===== config.mk =====
export PLATFORM = asap7
export DESIGN_NAME = simmem_addr_arbiter
export DESIGN_NICKNAME = d
export VERILOG_FILES = /design/src/rtl/simmem_addr_arbiter.sv
export SDC_FILE = /design/constraint.sdc
export NUM_CORES = 1
export LEC_CHECK = 0
export ABC_AREA = 1
export BUFFER_PORTS_ARGS = -buffer_cell BUFx2_ASAP7_75t_R
export CORE_MARGIN = 1
export CORE_UTILIZATION = 53
export CORNER = BC
export DETAILED_ROUTE_END_ITERATION = 7
export PLACE_DENSITY = 0.83
export SYNTH_ARGS = -nofsm -noshare
export SYNTH_HDL_FRONTEND = slang
export SYNTH_HIERARCHICAL = 1
export SYNTH_MINIMUM_KEEP_SIZE = 0
export SYNTH_SLANG_ARGS = --single-unit

===== constraint.sdc =====
# times in ps, capacitances in fF
create_clock -name clk_i -period 230 [get_ports clk_i]
set_input_delay 46 -clock clk_i [delete_from_list [all_inputs] [get_ports clk_i]]
set_output_delay 46 -clock clk_i [all_outputs]
set_load 2 [all_outputs]

===== src/rtl/simmem_addr_arbiter.sv =====
// Arbitrates the write- and read-address requesters onto one delay-calculator
// address port through a one-entry registered output slot.

module simmem_addr_arbiter #(
  parameter int unsigned WAddrW      = 64,
  parameter int unsigned RAddrW      = 64,
  parameter bit          PreferWrite = 1'b1,
  parameter int unsigned MaxStreak   = 4
) (
  input  logic                           clk_i,
  input  logic                           rst_ni,
  input  logic [WAddrW-1:0]              waddr_i,
  input  logic                           waddr_valid_i,
  output logic                           waddr_ready_o,
  input  logic [RAddrW-1:0]              raddr_i,
  input  logic                           raddr_valid_i,
  output logic                           raddr_ready_o,
  output logic [WAddrW-1:0]              out_waddr_o,
  output logic [RAddrW-1:0]              out_raddr_o,
  output logic                           out_is_write_o,
  output logic                           out_valid_o,
  input  logic                           out_ready_i,
  output logic [$clog2(MaxStreak+1)-1:0] streak_o
);

  localparam int unsigned   SW    = $clog2(MaxStreak + 1);
  localparam logic [SW-1:0] MAX_S = SW'(MaxStreak);
  localparam logic [SW-1:0] ONE_S = SW'(32'd1);
  localparam logic          PREF  = PreferWrite ? 1'b1 : 1'b0;

  logic [WAddrW-1:0] out_waddr_r;
  logic [RAddrW-1:0] out_raddr_r;
  logic              out_is_write_r;
  logic              out_valid_r;
  logic [SW-1:0]     streak_r;
  logic              last_side_r;

  logic              slot_free_s;
  logic              contend_s;
  logic              grant_w_s;
  logic              grant_r_s;
  logic              accept_s;
  logic [SW-1:0]     streak_nx_s;
  logic              last_side_nx_s;

  // Pick a single winner; side encoding is 1 = write, 0 = read.
  always_comb begin
    grant_w_s   = 1'b0;
    grant_r_s   = 1'b0;
    contend_s   = waddr_valid_i && raddr_valid_i;
    slot_free_s = !out_valid_r || out_ready_i;
    if (contend_s) begin
      if ((streak_r == MAX_S) && (last_side_r == PREF)) begin
        grant_w_s = !PREF;
        grant_r_s = PREF;
      end else begin
        grant_w_s = PREF;
        grant_r_s = !PREF;
      end
    end else begin
      grant_w_s = waddr_valid_i;
      grant_r_s = raddr_valid_i;
    end
    accept_s = slot_free_s && (grant_w_s || grant_r_s);
  end

  // Starvation limiter: count consecutive contended wins by the same side.
  always_comb begin
    streak_nx_s    = streak_r;
    last_side_nx_s = last_side_r;
    if (accept_s) begin
      last_side_nx_s = grant_w_s;
      if (contend_s) begin
        if (grant_w_s == last_side_r) begin
          streak_nx_s = (streak_r == MAX_S) ? MAX_S : (streak_r + ONE_S);
        end else begin
          streak_nx_s = ONE_S;
        end
      end else begin
        streak_nx_s = '0;
      end
    end else begin
      streak_nx_s    = streak_r;
      last_side_nx_s = last_side_r;
    end
  end

  // Output slot and arbitration history registers.
  always_ff @(posedge clk_i) begin
    if (!rst_ni) begin
      out_valid_r    <= 1'b0;
      out_is_write_r <= 1'b0;
      out_waddr_r    <= '0;
      out_raddr_r    <= '0;
      streak_r       <= '0;
      last_side_r    <= PREF;
    end else begin
      streak_r    <= streak_nx_s;
      last_side_r <= last_side_nx_s;
      if (accept_s) begin
        out_valid_r    <= 1'b1;
        out_is_write_r <= grant_w_s;
        if (grant_w_s) begin
          out_waddr_r <= waddr_i;
        end else begin
          out_raddr_r <= raddr_i;
        end
      end else if (out_ready_i) begin
        out_valid_r <= 1'b0;
      end else begin
        out_valid_r <= out_valid_r;
      end
    end
  end

  assign waddr_ready_o  = slot_free_s && grant_w_s;
  assign raddr_ready_o  = slot_free_s && grant_r_s;
  assign out_waddr_o    = out_waddr_r;
  assign out_raddr_o    = out_raddr_r;
  assign out_is_write_o = out_is_write_r;
  assign out_valid_o    = out_valid_r;
  assign streak_o       = streak_r;

  simmem_addr_arbiter_chk #(
    .WAddrW   (WAddrW),
    .RAddrW   (RAddrW),
    .MaxStreak(MaxStreak)
  ) u_chk (
    .clk_i         (clk_i),
    .rst_ni        (rst_ni),
    .waddr_ready_o (waddr_ready_o),
    .raddr_ready_o (raddr_ready_o),
    .out_waddr_o   (out_waddr_r),
    .out_raddr_o   (out_raddr_r),
    .out_is_write_o(out_is_write_r),
    .out_valid_o   (out_valid_r),
    .out_ready_i   (out_ready_i),
    .streak_o      (streak_r)
  );

endmodule

// Simulation-only sanity properties for the arbiter outputs.
module simmem_addr_arbiter_chk #(
  parameter int unsigned WAddrW    = 64,
  parameter int unsigned RAddrW    = 64,
  parameter int unsigned MaxStreak = 4
) (
  input logic                           clk_i,
  input logic                           rst_ni,
  input logic                           waddr_ready_o,
  input logic                           raddr_ready_o,
  input logic [WAddrW-1:0]              out_waddr_o,
  input logic [RAddrW-1:0]              out_raddr_o,
  input logic                           out_is_write_o,
  input logic                           out_valid_o,
  input logic                           out_ready_i,
  input logic [$clog2(MaxStreak+1)-1:0] streak_o
);

  localparam int unsigned SW = $clog2(MaxStreak + 1);

  a_one_ready: assert property (@(posedge clk_i) disable iff (!rst_ni)
    !(waddr_ready_o && raddr_ready_o));

  a_stall_stable: assert property (@(posedge clk_i) disable iff (!rst_ni)
    ($past(rst_ni) && $past(out_valid_o) && !$past(out_ready_i)) |->
      ($stable(out_waddr_o) && $stable(out_raddr_o) && $stable(out_is_write_o) && out_valid_o));

  a_streak_max: assert property (@(posedge clk_i) disable iff (!rst_ni)
    streak_o <= SW'(MaxStreak));

endmodule


==> results of run 1 <==
[cell usage after synthesis (all sizes together)]
library cell,instances
NOR2,8
DFFHQN,134
AOI21,131
AO21,4
OAI21,130
XOR2,1
NAND2,9
AND3,1
INV,141
AO31,1
BUF,71
OA21,1
NAND3,130
[metal layers]
layer / global-route usage [%] / vias up
M2: 22.15 / 3994
M6: 0 / 0
M4: 4.398 / 190
M5: 5.220 / 0
M7: 0 / -
M1: - / 3050
M3: 21.38 / 482
[per-stage QoR]
stage / cell area [sq um] / worst slack, ps / TNS (ps) / cells
floorplan: 105.4 / 37.45 / 0 / 762
global route: 135.9 / -7.185 / -12.56 / 1160
global placement: 126.2 / 23.68 / 0 / 1092
finish: 135.9 / 0.06049 / 0 / 1160
CTS: 133.6 / -9.915 / -17.78 / 1131
detailed placement: 126.2 / 22.99 / 0 / 1092
[final timing paths]
kind,startpoint,to,slack (ps),cells past startpoint
setup / recovery,streak_o[1],raddr_ready_o,0.06,6
hold / removal,raddr_i[35],out_raddr_o[35],2,3
setup reg to reg,streak_o[1],out_waddr_o[32],18,7
hold reg to reg,out_waddr_o[12],out_waddr_o[12],43,3
[cell families after synthesis]
family | after synthesis | synth area share [%]
AOI/OAI and AO/OA | 267 | 29.54
buffers and inverters | 212 | 11.90
and+or+nand+nor | 148 | 21.33
DFF | 134 | 37.08
xor gates and xnor gates | 1 | 0.1522
[worst min-delay path: stages]
cell and delay, ps:
BUFx2 11, NAND3x1 10, AOI21x1 7
[layout make-up]
| class | count | area [sq um] | share of cell area (%) |
|---|---|---|---|
| multi-input combinational | 416 | 53.89 | 39.66 |
| inverter | 141 | 6.299 | 4.635 |
| clock buffer | 27 | 6.328 | 4.657 |
| tap | 102 | 2.974 | 2.189 |
| sequential | 134 | 39.12 | 28.79 |
| clock inverter | 5 | 0.3937 | 0.2897 |
| timing repair buffer | 335 | 26.89 | 19.79 |
[what timing repair did]
item,in CTS,in global routing
pin swaps,3,2
cloned,0,0
endpoints found under the setup margin,2,2
hold buffers,4,25
setup buffers,3,4
resized for setup,7,3
hold endpoints to repair,4,25
[state kept, by name, summed over array words and instances (netlist names)]
name and flops:
out_waddr_o 64, out_is_write_o 1, last_side_r 1, streak_o 3, out_raddr_o 64, out_valid_o 1
[power groups by stage]
stage | registers [mW] | clock network [mW] | logic (mW)
final | 0.956 | 1.17 | 0.505
after global routing | 0.957 | 1.21 | 0.526
after CTS | 0.957 | 1.18 | 0.495
after detailed placement | 0.983 | 0 | 0.487
after global placement | 0.983 | 0 | 0.485
after floorplan | 0.981 | 0 | 0.342
==> run metrics, run 1 <==
status=finished, final reports clean; unrepaired setup endpoints after global routing=true; Flop pwr share=36.3%; Detail Placement HPWL=between 1500 and 2000 microns; worst-path cell chain=NAND2x1, NOR2x1, AOI21x1, BUFx6f, NOR2x2, BUFx6f; dominant cells by area after synthesis=DFFHQNx1, NAND3x1, AOI21x1; Setup CP Type=register to output port; Worst setup EP type=output port; crit path DAT=184 ps; leak pwr=between 80 and 90 nW; syn nets=895; Slowest cell on crit path=DFFHQNx2; endpoints failing setup=0; Final GP Congestion=0.5586; Synth cell types=19; Mapped Area=105.4 sq um; Max clock buf depth=2; WHS=2.492 ps; width of the die=16.10 microns; total power=2.636 mW; antenna violation net count after detailed routing=0; TritonCTS clock tree=done; CP bufs+invs=2; GRT Util Overall=a little over a tenth; commonest non-fill, non-tap cell in the layout=BUFx2; min cycle time layout=229.9 ps; ant diodes=0; Reg clk slew, reported paths=between 10 and 15 ps; area grow syn2layout=28.94%; PortBufs=267; Root Driver=BUFx4; Synth Register Bits=134; Final Skew=3.423 ps; fin nets=around 1200; Row Count=51; CP peak stage delay=43 ps; final hold viol count=0; pins over their slew limit=0; Syn. warnings=32; Post-Route WL=between 2000 and 2500 microns; grt total ovfl=0; wire per inst=2.006 microns; First DRT Iteration DRCs=165; DRC violations left=0; max_cap viols=0; Avg Inst Size Synth=roughly 0.14 sq um; Peak VDD IR=about 7400 uV; fmax=around 4300 MHz; core area=roughly 190 sq um; first-pass GRT wire length=3650 microns; CTS buffer count=17; latest clock arrival within the worst-skew pair=61 ps; post-synth top area cell=DFFHQNx1; Int Pwr=1.929 mW; Most Frequent Cell on Critical Path=BUFx6f; starting density of the core=54.51%; pwr dens=19400 nW/um^2; routed vias/inst=6.652; vias=~7700; vias in the first global route=around 7400; DR WL M4=241 microns; htree depth=4; Synth top area share=between 30% and 40%; DRT M2 WL=approximately 770 microns; Worst EP required=between 150 and 200 ps; Die Ht=16.10 microns; Max-slew headroom=52.24%; Seq/Total Area, Yosys=37.08%; Final Util=70.29%; most frequent cells in the layout=BUFx2, INVx1, AOI21x1, DFFHQNx1; Gate power share=19.2%; largest net degree at the start of global routing=62; P_sw=0.7063 mW; DR top layer=M5; Clk network pwr share=44.6%; share of post-route cells with drive strength above 1=35.92%; delay-heaviest family, CP=flip-flops; hold crit path type=input port to register; Crit Path Max Fanout=4; Worst-Margin Slew=152.8 ps; DIE AREA=259.2 sq um; io pins=268; M3 Wirelength=1132 microns; synthesized instance count=762; period utilization=99.97%; fillers=919; sw frac=26.80%; Initial DRT Pass Iterations=4; CTS Sinks=134; Startpoint Class=register
Note: power is estimated with default switching activity, not from simulation.
==> inputs of run 2 (changes only) <==
--- a/config.mk
+++ b/config.mk
@@ -10,8 +10,10 @@
 export CORE_MARGIN = 1
 export CORE_UTILIZATION = 53
 export CORNER = BC
+export CTS_BUF_LIST = BUFx16f_ASAP7_75t_R
 export DETAILED_ROUTE_END_ITERATION = 7
 export PLACE_DENSITY = 0.83
+export SLEW_MARGIN = 10
 export SYNTH_ARGS = -nofsm -noshare
 export SYNTH_HDL_FRONTEND = slang
 export SYNTH_HIERARCHICAL = 1
==> run 2 against run 1 <==
Clock power grew 14%; largest power group unchanged; largest cell class unchanged; sequential share of layout area grew 0.33 points; sequential cell count is the same.
==> run metrics, run 2 (same netlist as run 1, synthesis figures left out) <==
Die Ht=16.10 microns (unchanged); DIE AREA=259.2 sq um (unchanged); hold path start=waddr_i[24] (was raddr_i[35]); crit path DAT=179 ps (was 184 ps); pins over their slew limit=0 (unchanged); Post-Route WL=2274 microns (was 2327 microns); largest net degree at the start of global routing=62 (unchanged); commonest non-fill, non-tap cell in the layout=BUFx2 (unchanged); leak pwr=81.76 nW (was 82.44 nW); Most Frequent Cell on Critical Path=NOR2x1 (was BUFx6f); wire per inst=2.016 microns (was 2.006 microns); final hold viol count=0 (unchanged); total power=2.775 mW (was 2.636 mW); P_sw=0.7566 mW (was 0.7063 mW); Setup CP Type=register to output port (unchanged); Final Instance Area=134.4 sq um (was 135.9 sq um); DRC violations left=0 (unchanged); fin nets=1146 (was 1178); M3 Wirelength=1096 microns (was 1132 microns); unrepaired setup endpoints after global routing=false (was true); GRT Util Overall=10.84% (was 10.82%); Worst-Margin Slew=137.8 ps (was 152.8 ps); sw frac=27.26% (was 26.80%); Row Count=51 (unchanged); crit path launch=streak_o[1] (unchanged); most frequent cells in the layout=BUFx2, INVx1, AOI21x1, DFFHQNx1 (unchanged); core area=193.3 sq um (unchanged); min cycle time layout=224.8 ps (was 229.9 ps); TritonCTS clock tree=done (unchanged); io pins=268 (unchanged); worst-path cell chain=NAND2x1, NOR2x1, AOI21x1, BUFx6f, NOR2x1, BUFx2 (was NAND2x1, NOR2x1, AOI21x1, BUFx6f, NOR2x2, BUFx6f); CTS buffer count=17 (unchanged); CP bufs+invs=2 (unchanged); placed instance area=126.2 sq um (unchanged); starting density of the core=54.51% (unchanged); Detail Placement HPWL=1709 microns (unchanged); fmax=4448 MHz (was 4349 MHz); Reg clk slew, reported paths=11 ps (was 12 ps); Startpoint Class=register (unchanged); area grow syn2layout=27.49% (was 28.94%); DR WL M4=237 microns (was 241 microns); htree depth=4 (unchanged); First DRT Iteration DRCs=192 (was 165); Final Skew=13.89 ps (was 3.423 ps); hold crit path type=input port to register (unchanged); Flop pwr share=34.6% (was 36.3%); Int Pwr=2.018 mW (was 1.929 mW); Initial DRT Pass Iterations=6 (was 4); status=finished, final reports clean (unchanged); Worst EP required=184 ps (about the same); vias=7623 (was 7716); routed vias/inst=6.758 (was 6.652); # hold bufs at CTS=0 (was 4); PortBufs=267 (unchanged); Slowest cell on crit path=DFFHQNx2 (unchanged); Peak VDD IR=7588 uV (was 7356 uV); Final GP Congestion=0.5586 (unchanged); max_cap viols=0 (unchanged); CP peak stage delay=43 ps (about the same); first-pass GRT wire length=3655 microns (was 3650 microns); DR top layer=M5 (unchanged); DRT M2 WL=760 microns (was 774 microns); Crit Reg-Reg Startpoint=streak_o[2] (was streak_o[1]); width of the die=16.10 microns (unchanged); period utilization=97.74% (was 99.97%); Max clock buf depth=2 (unchanged); Crit Path Max Fanout=4 (unchanged); vias in the first global route=7371 (was 7352); latest clock arrival within the worst-skew pair=54 ps (was 61 ps); delay-heaviest family, CP=flip-flops (unchanged); pwr dens=20650 nW/um^2 (was 19400 nW/um^2); grt total ovfl=0 (unchanged); Final Util=69.49% (was 70.29%); antenna violation net count after detailed routing=0 (unchanged); Worst setup EP type=output port (unchanged); CTS Sinks=134 (unchanged); endpoints failing setup=0 (unchanged); ant diodes=0 (unchanged); share of post-route cells with drive strength above 1=33.72% (was 35.92%); Setup TNS=0 ps (unchanged); Max-slew headroom=56.93% (was 52.24%); Clk network pwr share=47.8% (was 44.6%); Gate power share=17.7% (was 19.2%); Root Driver=BUFx16f (was BUFx4)
==> run 2: cell count changes in the layout (fill, tap and decap cells not counted), moves of 2 or more <==
cell / change
BUFx4f: -2
BUFx12: -2
BUFx10: -16
BUFx16f: +22
INVx2: +4
BUFx3: -4
BUFx24: -5
BUFx2: -28
==> run 2: layout make-up <==
class	instances	area, sq um
Fill cell	934	58.98
Clock inverter	10	0.6707
Sequential cell	134	39.12
Clock buffer	22	7.057
Multi-Input combinational cell	416	53.83
Timing Repair Buffer	303	24.42
Tap cell	102	2.974
Inverter	141	6.284
==> run 2: metrics by stage <==
step	instances	hold WS [ps]	worst slack [ps]
floorplan	762	46.01	37.45
global route	1128	7.940	0.001221
global placement	1092	42.95	23.68
finish	1128	8.138	5.204
CTS	1127	14.22	0.6502
detailed placement	1092	43.41	22.99
==> run 2: what timing repair did <==
item                                    4_1_cts  5_1_grt
pin swaps                                     1        2
hold endpoints to repair                      0        0
gates resized for setup                       3        2
endpoints found under the setup margin        2        2
setup buffers                                 3        1
==> run 2: worst paths after layout <==
check                                       end  slack (ps)  depth (start not counted)
worst max-delay path              raddr_ready_o           5                          6
worst min-delay path            out_waddr_o[24]           8                          3
worst max register to register  out_waddr_o[32]          19                          6
worst min register to register  out_waddr_o[53]          44                          3
==> run 2: power by group through the flow <==
| stage | Combinational [mW] | Clock (mW) | Sequential [mW] |
|---|---|---|---|
| 2_1_floorplan | 0.342 | 0 | 0.981 |
| 3_3_place_gp | 0.485 | 0 | 0.983 |
| 3_5_place_dp | 0.487 | 0 | 0.983 |
| 4_1_cts | 0.492 | 1.33 | 0.961 |
| 5_1_grt | 0.512 | 1.36 | 0.960 |
| 6_report | 0.490 | 1.33 | 0.959 |
==> run 2: worst min-delay path, stage by stage <==
cell and delay [ps]:
BUFx2 11, NAND3x1 10, AOI21x1 7
==> run 2: per-layer routing <==
| layer | up-vias | global-route usage (%) |
|---|---|---|
| M3 | 479 | 21.38 |
| M5 | 0 | 5.236 |
| M6 | 0 | 0 |
| M4 | 195 | 4.413 |
| M2 | 3963 | 22.21 |
| M7 | - | 0 |
| M1 | 2986 | - |
==> inputs of run 3 (changes only) <==
==> constraint.sdc (replaced) <==
# times in ps, capacitances in fF
create_clock -name clk_i -period 230 [get_ports clk_i]
set_input_delay 11.5 -clock clk_i [delete_from_list [all_inputs] [get_ports clk_i]]
set_output_delay 11.5 -clock clk_i [all_outputs]
set_load 2 [all_outputs]
==> run 3 against run 2 <==
Clock-buffer cell count decreased by 4; sequential share of layout area decreased by 3.4 points; combinational power increased by 21%; sequential power about the same; critical endpoint unchanged; global-route usage increased by 2.0 points; wire length increased by 24%; non-clock buffer count increased by 260; clock power decreased by 11%.
==> run metrics, run 3 (same netlist as run 1, synthesis figures left out) <==
htree depth=4 (unchanged); TritonCTS clock tree=done (unchanged); pwr dens=17990 nW/um^2 (was 20650 nW/um^2); Final GP Congestion=0.5659 (was 0.5586); vias in the first global route=8868 (was 7371); worst-path cell chain=NAND2x1, NOR2x1, AOI21x1, BUFx10, NOR2x1, BUFx2 (was NAND2x1, NOR2x1, AOI21x1, BUFx6f, NOR2x1, BUFx2); fin nets=1406 (was 1146); leak pwr=91.65 nW (was 81.76 nW); Slowest cell on crit path=DFFHQNx2 (unchanged); First DRT Iteration DRCs=179 (was 192); Root Driver=BUFx16f (unchanged); Initial DRT Pass Iterations=4 (was 6); endpoints failing setup=0 (unchanged); CP bufs+invs=2 (unchanged); Crit Path Max Fanout=27 (was 4); wire per inst=2.035 microns (was 2.016 microns); hold crit path type=input port to register (unchanged); P_sw=0.7964 mW (was 0.7566 mW); status=finished, final reports clean (unchanged); R2R cell count=7 (was 6); delay-heaviest family, CP=flip-flops (unchanged); Worst-Margin Slew=141.6 ps (was 137.8 ps); vias=9092 (was 7623); fmax=4497 MHz (was 4448 MHz); hold-critical path depth=4 (was 3); crit path DAT=211 ps (was 179 ps); Max clock buf depth=2 (unchanged); Final Skew=4.556 ps (was 13.89 ps); Row Count=51 (unchanged); fillers=694 (was 934); Worst setup EP type=output port (unchanged); sw frac=29.12% (was 27.26%); CP peak stage delay=47 ps (was 43 ps); Max-slew headroom=55.74% (was 56.93%); Int Pwr=1.938 mW (was 2.018 mW); PortBufs=267 (unchanged); grt total ovfl=0 (unchanged); max_cap viols=0 (unchanged); Setup TNS=0 ps (unchanged); pins over their slew limit=0 (unchanged); period utilization=96.67% (was 97.74%); antenna violation net count after detailed routing=0 (unchanged); reg2reg end=out_raddr_o[49] (was out_waddr_o[32]); first-pass GRT wire length=4336 microns (was 3655 microns); CTS Sinks=134 (unchanged); hold path start=waddr_valid_i (was waddr_i[24]); Setup CP Type=register to output port (unchanged); Gate power share=21.7% (was 17.7%); Crit Reg-Reg Startpoint=streak_o[1] (was streak_o[2]); starting density of the core=54.51% (unchanged); Die Ht=16.10 microns (unchanged); min cycle time layout=222.4 ps (was 224.8 ps); Final Instance Area=152.0 sq um (was 134.4 sq um); placed instance area=125.6 sq um (was 126.2 sq um); DRC violations left=0 (unchanged); Reg clk slew, reported paths=9 ps (was 11 ps); Multi-input gate area=53.83 sq um (unchanged); flop-to-flop setup slack=28 ps (was 19 ps); DIE AREA=259.2 sq um (unchanged); Startpoint Class=register (unchanged); hold endpoint=streak_o[0] (was out_waddr_o[24]); area grow syn2layout=44.26% (was 27.49%); Flop pwr share=35.2% (was 34.6%); commonest non-fill, non-tap cell in the layout=BUFx2 (unchanged); Clk network pwr share=43.1% (was 47.8%); Post-Route WL=2823 microns (was 2274 microns); share of post-route cells with drive strength above 1=47.00% (was 33.72%); final hold viol count=0 (unchanged); largest net degree at the start of global routing=51 (was 62); Worst EP required=219 ps (was 184 ps); GRT Util Overall=12.84% (was 10.84%); core area=193.3 sq um (unchanged); width of the die=16.10 microns (unchanged); Most Frequent Cell on Critical Path=NOR2x1 (unchanged); CTS buffer count=17 (unchanged); io pins=268 (unchanged); total power=2.735 mW (was 2.775 mW); most frequent cells in the layout=BUFx2, INVx1, DFFHQNx1 (was BUFx2, INVx1, AOI21x1, DFFHQNx1); latest clock arrival within the worst-skew pair=46 ps (was 54 ps); Detail Placement HPWL=1723 microns (was 1709 microns); Peak VDD IR=8602 uV (was 7588 uV); register area=39.10 sq um (was 39.12 sq um); ant diodes=0 (unchanged); routed vias/inst=6.555 (was 6.758)
[run 3: cell count changes in the layout (fill, tap and decap cells not counted)]
cell,change
INVx4,-1
BUFx10,+1
BUFx24,-2
BUFx6f,+1
DFFHQNx2,-1
INVx3,+1
DFFHQNx1,+1
BUFx2,+259
INVx5,+3
BUFx16f,-3
[run 3: layout make-up]
type                            instances  share of cell area (%)
Timing Repair Buffer                  563                   28.35
Sequential cell                       134                   25.72
Clock buffer                           18                   3.798
Inverter                              141                   4.114
Clock inverter                         13                  0.6522
Multi-Input combinational cell        416                   35.41
Tap cell                              102                   1.956
[run 3: timing repair]
item | CTS | global route
pin swaps | 1 | 1
hold endpoints to repair | 131 | 16
gates resized for setup | 4 | 3
hold buffers | 227 | 32
gates cloned | 1 | 0
setup endpoints to repair | 2 | 1
setup buffers | 1 | 4
[run 3: worst max path at each step]
stage | slack (ps) | cells after the start | start | end
floorplan | 64 | 7 | streak_o[2] | out_raddr_o[43]
CTS | 4 | 6 | out_valid_o | raddr_ready_o
global placement | 42 | 6 | streak_o[1] | out_raddr_o[11]
finish | 8 | 6 | streak_o[0] | raddr_ready_o
detailed placement | 38 | 6 | streak_o[1] | out_raddr_o[8]
global route | -0.5 | 6 | streak_o[0] | raddr_ready_o
[run 3: stage by stage]
step	setup slack (ps)	util, %	instances	hold slack, ps
floorplan	63.66	-	762	11.51
global placement	41.62	64.98	1092	31.08
detailed placement	37.87	64.98	1092	31.36
CTS	4.075	77.20	1351	-14.84
global route	-0.5346	78.64	1387	4.159
finish	7.648	78.64	1387	6.710
[run 3: power by group through the flow]
stage                     clock, mW  sequential (mW)  combinational [mW]
after CTS                      1.18            0.962               0.569
after detailed placement          0            0.983               0.482
after global routing           1.22            0.961               0.615
after floorplan                   0            0.981               0.342
after global placement            0            0.982               0.480
final                          1.18            0.961               0.594
[run 3: worst register-to-register path: cells and delay by family, from the launching register on]
family,cells,stage delay [ps]
compound gates,2,20
buf+inv,3,72
flops,1,47
simple gates,2,56
[run 3: per-layer routing]
layer	vias to the layer above	routed length [microns]	part of all wire (%)	GRT usage, %
M7	-	0	0	0
M2	4745	846	30	24.52
M4	218	290	10	5.015
M1	3505	-	-	-
M6	0	0	0	0
M5	0	221	7.8	5.799
M3	624	1464	52	27.26
